[config.mk]
export PLATFORM = asap7
export DESIGN_NAME = bit_index_decoder
export DESIGN_NICKNAME = d
export VERILOG_FILES = /design/src/rtl/bit_index_decoder.sv
export SDC_FILE = /design/constraint.sdc
export NUM_CORES = 1
export LEC_CHECK = 0
export ABC_AREA = 1
export BUFFER_PORTS_ARGS = -buffer_cell BUFx2_ASAP7_75t_R
export CORE_ASPECT_RATIO = 0.7
export CORE_MARGIN = 1
export CORE_UTILIZATION = 57
export CORNER = TC
export DETAILED_ROUTE_END_ITERATION = 16
export HOLD_SLACK_MARGIN = 6.0
export PLACE_DENSITY_LB_ADDON = 0.1
export REMOVE_ABC_BUFFERS = 1
export SETUP_SLACK_MARGIN = 40.0
export SLEW_MARGIN = 20
export SYNTH_ARGS = -nofsm -noshare
export SYNTH_HDL_FRONTEND = slang
export SYNTH_SLANG_ARGS = --single-unit
[constraint.sdc]
# times in ps, capacitances in fF
create_clock -name clk -period 385 [get_ports clk]
set_clock_uncertainty 15 [all_clocks]
set_input_delay 115.5 -clock clk [delete_from_list [all_inputs] [get_ports clk]]
set_output_delay 115.5 -clock clk [all_outputs]
set_load 1 [all_outputs]
[src/rtl/bit_index_decoder.sv]
// Rebuilds an N-bit vector from a framed stream of bit-index beats and holds it until taken downstream.
// Optional macro BIT_INDEX_DECODER_DUP_FLAG_EN adds out_dup, flagging frames that hit an already-set bit.
module bit_index_decoder #(
    parameter  int N  = 32,
    localparam int IW = $clog2(N)
) (
    input  logic          clk,
    input  logic          rstb,
    input  logic          in_valid,
    output logic          in_ready,
    input  logic [IW-1:0] in_idx,
    input  logic          in_last,
    output logic          out_valid,
    input  logic          out_ready,
    output logic [N-1:0]  out_vec,
    output logic [IW:0]   out_count
`ifdef BIT_INDEX_DECODER_DUP_FLAG_EN
    ,
    output logic          out_dup
`endif
);

    typedef enum logic {
        ACCUM = 1'b0,
        HOLD  = 1'b1
    } state_t;

    localparam logic [IW:0] N_W = (IW+1)'(N);

    state_t        state_q, state_d;
    logic [N-1:0]  acc_q, acc_d;
    logic [IW:0]   cnt_q, cnt_d;
    logic          live_q;
    logic          hold;
    logic          in_fire;
    logic          in_range;
    logic          hit;
    logic [N-1:0]  bit_oh;
`ifdef BIT_INDEX_DECODER_DUP_FLAG_EN
    logic          dup_q, dup_d;
`endif

    // live_q keeps in_ready low until the first edge after reset releases
    always_ff @(posedge clk or negedge rstb) begin
        if (!rstb) begin
            state_q <= ACCUM;
            acc_q   <= '0;
            cnt_q   <= '0;
            live_q  <= 1'b0;
`ifdef BIT_INDEX_DECODER_DUP_FLAG_EN
            dup_q   <= 1'b0;
`endif
        end else begin
            state_q <= state_d;
            acc_q   <= acc_d;
            cnt_q   <= cnt_d;
            live_q  <= 1'b1;
`ifdef BIT_INDEX_DECODER_DUP_FLAG_EN
            dup_q   <= dup_d;
`endif
        end
    end

    assign hold     = (state_q == HOLD);
    assign in_ready = ~hold & live_q;
    assign in_fire  = in_valid & in_ready;
    assign in_range = ({1'b0, in_idx} < N_W);

    always_comb begin
        state_d = state_q;
        acc_d   = acc_q;
        cnt_d   = cnt_q;
        bit_oh  = '0;
        hit     = 1'b0;
`ifdef BIT_INDEX_DECODER_DUP_FLAG_EN
        dup_d   = dup_q;
`endif
        case (state_q)
            ACCUM: begin
                if (in_fire) begin
                    if (in_range) begin
                        bit_oh[in_idx] = 1'b1;
                        hit            = acc_q[in_idx];
                    end
                    // count tracks distinct bits, so a repeated index adds nothing
                    acc_d = acc_q | bit_oh;
                    cnt_d = cnt_q + (IW+1)'(in_range & ~hit);
`ifdef BIT_INDEX_DECODER_DUP_FLAG_EN
                    dup_d = dup_q | hit;
`endif
                    if (in_last) begin
                        state_d = HOLD;
                    end
                end
            end
            HOLD: begin
                if (out_ready) begin
                    acc_d   = '0;
                    cnt_d   = '0;
`ifdef BIT_INDEX_DECODER_DUP_FLAG_EN
                    dup_d   = 1'b0;
`endif
                    state_d = ACCUM;
                end
            end
            default: state_d = ACCUM;
        endcase
    end

    assign out_valid = hold;
    assign out_vec   = hold ? acc_q : '0;
    assign out_count = hold ? cnt_q : '0;
`ifdef BIT_INDEX_DECODER_DUP_FLAG_EN
    assign out_dup   = hold & dup_q;
`endif

endmodule

==> out/metrics.yaml, run 1 <==
outcome: "finished clean"
hold_buffers: 0
ios: 50
combinationalPowerShare_pct: 31.8
worst-path-max-fanout: 25
place_congestion: 0.545
async_flop_share_pct: 100
hpwlAfterDp_microns: 559
p_leak_nw: 35.1
clkPwrFrac_pct: 22.3
vdd_drop_max_mv: 2.36
yosys.area.top_type: "DFFASRHQNx1"
core_sq_um: 62.3
timing.final.crit_share_pct: 90.8
grt_remaining_overflow: 0
relSlewSlack_pct: 44.7
die_x_microns: 11.7
finalSetupViolCount: 0
finalPower_mw: 0.312
switching_share_pct: 40.9
nets: 398
drt_wl_total_microns: 746
layout-drive-gt1-share_pct: 30.1
p_sw_mw: 0.128
required_ps: 255
ys_ff_latch: 40
syn-instance-count: 275
path_cells: "BUFx10 -> NOR2x1 -> BUFx2"
clk_pin_slew_worst_paths_ps: 39
hold_class: "reg -> reg"
final_cells: 437
dr.pass1.iters: 4
wl_m2_microns: 282
cp-end-kind: "output port"
final_antenna_net_count: 0
cts_tree: "built"
h-tree-depth: 2
numCtsBuffers: 5
syn_area_per_cell_sq_um: 0.135
fp-row-count: 24
root_buffer: "BUFx2"
yosysSeqAreaShare_pct: 40.7
fmax_mhz: 2860
path_class: "reg -> out"
critical_path_arrival_ps: 219
cts_sinks: 40
slowest_stage: "DFFASRHQNx1"
p_per_area_nw_per_um2: 6690
hold_violations: 0
syn-cell-area_sq_um: 37.2
slew_violations: 0
grt_max_degree: 41
grtUsageTotal_pct: 9.10
ys_warn_count: 1
start_util_pct: 59.8
synth_common_cells: "67 x NOR2x1, 40 x DFFASRHQNx1, 33 x AOI21x1"
tightest_slew_ps: 177
synth_cell_types: 24
yosysMostFrequentCell: "NOR2x1"
vias: 2829
wl_m3_microns: 348
synth_ff_type: "DFFASRHQNx1"
dp_cells: 426
startpoint_type: "flip-flop"
area_delta_synth_final_pct: 25.4
grt_pass1_wl_microns: 1200
slowest_delay_ps: 76
wl_per_cell_microns: 1.71
post-route-min-period_ps: 350
synth_top_area_share_pct: 40.7
antenna_cells: 0
clk_latency_ps: 55
power.internal_mw: 0.185
fp.dieArea_sq_um: 102
numPortBuffers: 49
power_frac_seq_pct: 46.0
fp.dieH_microns: 8.76
m4_length_microns: 86
drcViolationCount: 0
maxCapViolations: 0
rsz0062_at_grt: "yes"
drt_iter0_drc: 77
synth_area_leaders: "DFFASRHQNx1 41%, NOR2x1 16%, AOI21x1 10%"
cts_max_path_buffers: 2
grt_pass1_vias: 2560
viasPerCell: 6.47
[stage by stage]
stage                     setup TNS (ps)  setup WS, ps  hold slack [ps]  instance area, sq um  util (%)
final                                  0          35.3             48.6                  46.7      75.0
after global routing                   0          27.0             49.3                  46.7      75.0
after CTS                              0          36.4             48.1                  46.2      74.1
after detailed placement           -37.2         -14.3             50.0                  45.3      72.7
after global placement             -22.3         -9.11             49.7                  45.3      72.7
after floorplan                   -10827          -323             45.8                  37.7         -
[cells in the final DEF, fill, tap and decap left out, types with 2 or more instances in the layout]
cell type    instances
BUFx3               26
NOR2x2               7
BUFx10               2
INVx1               27
AND3x1               9
DFFASRHQNx1         40
NAND2x1              2
TIEHIx1             41
BUFx2               53
AOI21x1             33
OAI21x1             10
AOI22x1              7
NOR2x1              66
BUFx6f               3
OR3x1               32
INVx2                3
NAND2x2              3
OA21x2              11
INVx3                2
AO21x1               3
[layout make-up]
| type | count | area, sq um |
|---|---|---|
| multi-input combinational | 188 | 19.4 |
| fill | 343 | 15.6 |
| sequential | 40 | 15.2 |
| timing repair buffer | 79 | 6.58 |
| tie | 41 | 1.79 |
| inverter | 33 | 1.62 |
| tap | 48 | 1.40 |
| clock buffer | 7 | 0.642 |
| clock inverter | 1 | 0.0729 |
[final timing paths]
check	start	end	slack, ps	cells after the start
max	out_valid	out_vec[10]	35	3
min	acc_q[7]	acc_q[7]	49	1
max reg2reg	out_valid	cnt_q[5]	54	11
min reg2reg	acc_q[7]	acc_q[7]	49	1
max in group asynchronous	rstb	acc_q[10]	244	1
min in group asynchronous	rstb	cnt_q[3]	74	1
[power groups by stage]
stage / Sequential, mW / Clock, mW / Combinational (mW)
floorplan: 0.147 / 0 / 0.0651
global placement: 0.147 / 0 / 0.0933
detailed placement: 0.147 / 0 / 0.0942
CTS: 0.144 / 0.0703 / 0.0958
global route: 0.145 / 0.0726 / 0.104
finish: 0.144 / 0.0695 / 0.0993
[layer usage]
layer / vias to the layer above / GRT usage (%) / part of all wire (%)
M5: 0 / 3.07 / 3.8
M1: 1078 / - / -
M7: - / 0 / 0
M3: 193 / 16.8 / 47
M4: 36 / 3.22 / 12
M6: 0 / 0 / 0
M2: 1522 / 21.6 / 38
[logic make-up after synthesis]
family / Yosys count / synth area share (%)
flops: 40 / 40.7
simple gates: 123 / 31.4
compound gates: 65 / 20.3
buf+inv: 46 / 7.48
other cells: 1 / 0.118
[critical path, delay by kind of cell, from the launching register on]
kind          cells  cell delay (ps)
flops             1               76
simple gates      1               17
buf+inv           2               60
[flip-flops by register name, summed over array words and instances (netlist names)]
register	count
acc_q	32
cnt_q	6
live_q	1
out_valid	1
[what timing repair did]
| item | CTS | global route |
|---|---|---|
| pin swaps | 0 | 9 |
| gates resized for setup | 5 | 12 |
| setup buffers | 1 | 1 |
| cloned | 0 | 1 |
| endpoints found under the hold margin | 0 | 0 |
| endpoints found under the setup margin | 38 | 40 |
No activity file was read; power rests on OpenSTA's default activity.
==> run 2: changes to the inputs <==
--- a/config.mk
+++ b/config.mk
@@ -9,8 +9,9 @@
 export BUFFER_PORTS_ARGS = -buffer_cell BUFx2_ASAP7_75t_R
 export CORE_ASPECT_RATIO = 0.7
 export CORE_MARGIN = 1
-export CORE_UTILIZATION = 57
+export CORE_UTILIZATION = 50
 export CORNER = TC
+export CTS_BUF_LIST = BUFx4_ASAP7_75t_R
 export DETAILED_ROUTE_END_ITERATION = 16
 export HOLD_SLACK_MARGIN = 6.0
 export PLACE_DENSITY_LB_ADDON = 0.1
==> run 2 against run 1 <==
Net effect:
- non-clock buffer count stayed put
- global-route usage is 0.87 points lower
- via count is 1.3% lower
==> out/metrics.yaml, run 2 (synthesized netlist as in run 1, its figures left out) <==
numPortBuffers: 49  # unchanged
rsz0062_at_grt: "yes"  # unchanged
p_sw_mw: 0.126  # was 0.128 mW
fmax_mhz: 2870  # was 2860 MHz
p_leak_nw: 35.1  # about the same
outcome: "finished clean"  # unchanged
final_cell_mix: "67 x NOR2x1, 48 x BUFx2, 41 x TIEHIx1, 40 x DFFASRHQNx1, 33 x AOI21x1"  # was 66 x NOR2x1, 53 x BUFx2, 41 x TIEHIx1, 40 x DFFASRHQNx1, 33 x AOI21x1
cts_tree: "built"  # unchanged
h-tree-depth: 2  # unchanged
area_delta_synth_final_pct: 25.2  # was 25.4%
hold_buffers: 0  # unchanged
min_from: "acc_q[10]"  # was acc_q[7]
hpwlAfterDp_microns: 563  # was 559 microns
grt_pass1_wl_microns: 1220  # was 1200 microns
r2r-end: "cnt_q[5]"  # unchanged
crit-reg2reg-launch: "out_valid"  # unchanged
reg_top3: "acc_q (32), cnt_q (6)"  # unchanged
root_buffer: "BUFx4"  # was BUFx2
startpoint_type: "flip-flop"  # unchanged
layout-drive-gt1-share_pct: 29.0  # was 30.1%
drt_iter0_drc: 58  # was 77
hold_path_end: "acc_q[10]"  # was acc_q[7]
tns_ps: 0  # unchanged
power.internal_mw: 0.188  # was 0.185 mW
drt_wl_total_microns: 739  # was 746 microns
clkPwrFrac_pct: 22.9  # was 22.3%
maxCapViolations: 0  # unchanged
grt_max_degree: 41  # unchanged
dr.pass1.iters: 3  # was 4
vias: 2791  # was 2,829
hold_violations: 0  # unchanged
relSlewSlack_pct: 42.4  # was 44.7%
final_antenna_net_count: 0  # unchanged
hold_class: "reg -> reg"  # unchanged
post-route-min-period_ps: 348  # was 350 ps
clk_pin_slew_worst_paths_ps: 25  # was 39 ps
antenna_cells: 0  # unchanged
worstSetupPathDepth: 3  # unchanged
grtUsageTotal_pct: 8.24  # was 9.10%
final_cells: 441  # was 437
nets: 398  # unchanged
combinationalPowerShare_pct: 31.3  # was 31.8%
dp_cells: 429  # was 426
slowest_delay_ps: 71  # was 76 ps
r2r_cells: 11  # unchanged
wl_per_cell_microns: 1.68  # was 1.71 microns
cts_sinks: 40  # unchanged
min_path_cells: 1  # unchanged
core_sq_um: 72.0  # was 62.3 sq um
final_common_cell: "NOR2x1"  # unchanged
slowest_stage: "DFFASRHQNx1"  # unchanged
power_frac_seq_pct: 45.8  # was 46.0%
cts_max_path_buffers: 2  # unchanged
tightest_slew_ps: 184  # was 177 ps
worst-path-max-fanout: 22  # was 25
worst-path-buf-inv: 2  # unchanged
grt_remaining_overflow: 0  # unchanged
numCtsBuffers: 5  # unchanged
slew_violations: 0  # unchanged
timing.final.crit_share_pct: 90.4  # was 90.8%
fp-row-count: 26  # was 24
critical_path_arrival_ps: 218  # was 219 ps
switching_share_pct: 40.1  # was 40.9%
start_util_pct: 51.7  # was 59.8%
path_cells: "BUFx6f -> NOR2x1 -> BUFx2"  # was BUFx10 -> NOR2x1 -> BUFx2
rrSetupSlack_ps: 54  # about the same
cp-end-kind: "output port"  # unchanged
path_class: "reg -> out"  # unchanged
max_flop_register: "acc_q"  # unchanged
required_ps: 255  # about the same
p_per_area_nw_per_um2: 6750  # was 6690 nW/um^2
grt_pass1_vias: 2586  # was 2,560
vdd_drop_max_mv: 2.87  # was 2.36 mV
ios: 50  # unchanged
largest_register_ff_count: 32  # unchanged
drcViolationCount: 0  # unchanged
clk_latency_ps: 57  # was 55 ps
place_congestion: 0.547  # was 0.545
finalPower_mw: 0.314  # was 0.312 mW
viasPerCell: 6.33  # was 6.47
crit_family: "flip-flops"  # unchanged
finalSetupViolCount: 0  # unchanged
fp.dieH_microns: 9.22  # was 8.76 microns
die_x_microns: 12.3  # was 11.7 microns
fp.dieArea_sq_um: 113  # was 102 sq um
## run 2: cell types whose count changed in the layout (fill, tap and decap cells not counted), moves of 2 or more
cell / delta
BUFx4: +6
BUFx2: -5
INVx1: +3
BUFx10: -2
BUFx6f: +2
INVx2: -2
INVx4: +2
## run 2: layer usage
layer / vias up / track usage, % / wire length [microns]
M7: - / 0 / 0
M6: 0 / 0 / 0
M5: 0 / 2.26 / 24
M4: 30 / 2.84 / 73
M3: 159 / 15.5 / 343
M2: 1523 / 19.9 / 298
M1: 1079 / - / -
## run 2: final cells by class
cell class / instances / area [sq um]
clock buffer: 6 / 0.612
clock inverter: 2 / 0.146
fill: 437 / 25.4
inverter: 33 / 1.56
multi-input combinational: 188 / 19.3
sequential: 40 / 15.2
tap: 52 / 1.52
tie: 41 / 1.79
timing repair buffer: 79 / 6.53
## run 2: stage by stage
stage                     util (%)  cell area [sq um]  setup WS, ps  hold slack, ps
after CTS                     64.2               46.2          38.7            48.0
after global routing          64.7               46.6          30.3            50.2
final                         64.7               46.6          37.0            48.1
after floorplan                  -               37.7          -323            45.8
after global placement        62.9               45.3         -14.9            48.8
after detailed placement      62.9               45.3         -20.1            48.7
## run 2: what timing repair did
action | in CTS | in global routing
pin swaps | 0 | 5
resized for setup | 6 | 2
endpoints found under the setup margin | 38 | 38
setup buffers | 1 | 3
## run 2: worst max-delay path by stage
stage                     startpoint          end  slack, ps
final                      out_valid  out_vec[10]         37
after global routing       in_idx[3]     cnt_q[5]         30
after CTS                  out_valid  out_vec[27]         39
after detailed placement   in_idx[0]     cnt_q[5]        -20
after global placement     in_idx[0]     cnt_q[5]        -15
after floorplan            out_valid     cnt_q[5]       -323
## run 2: power by group through the flow
stage                     sequential (mW)  clock (mW)  combinational, mW
final                               0.144      0.0722             0.0983
after global routing                0.146      0.0761              0.104
after CTS                           0.144      0.0734             0.0956
after detailed placement            0.147           0             0.0941
after global placement              0.147           0             0.0934
after floorplan                     0.147           0             0.0651
## run 2: worst register-to-register path: stages, from the launching register on
cell and delay (ps):
DFFASRHQNx1 73, BUFx3 30, INVx3 11, NOR2x2 11
AO21x1 29, NAND3x1 30, NOR3x2 27, NAND2x2 22
NOR2x2 16, NAND2x2 21, NOR2x1 18, NOR2x2 13
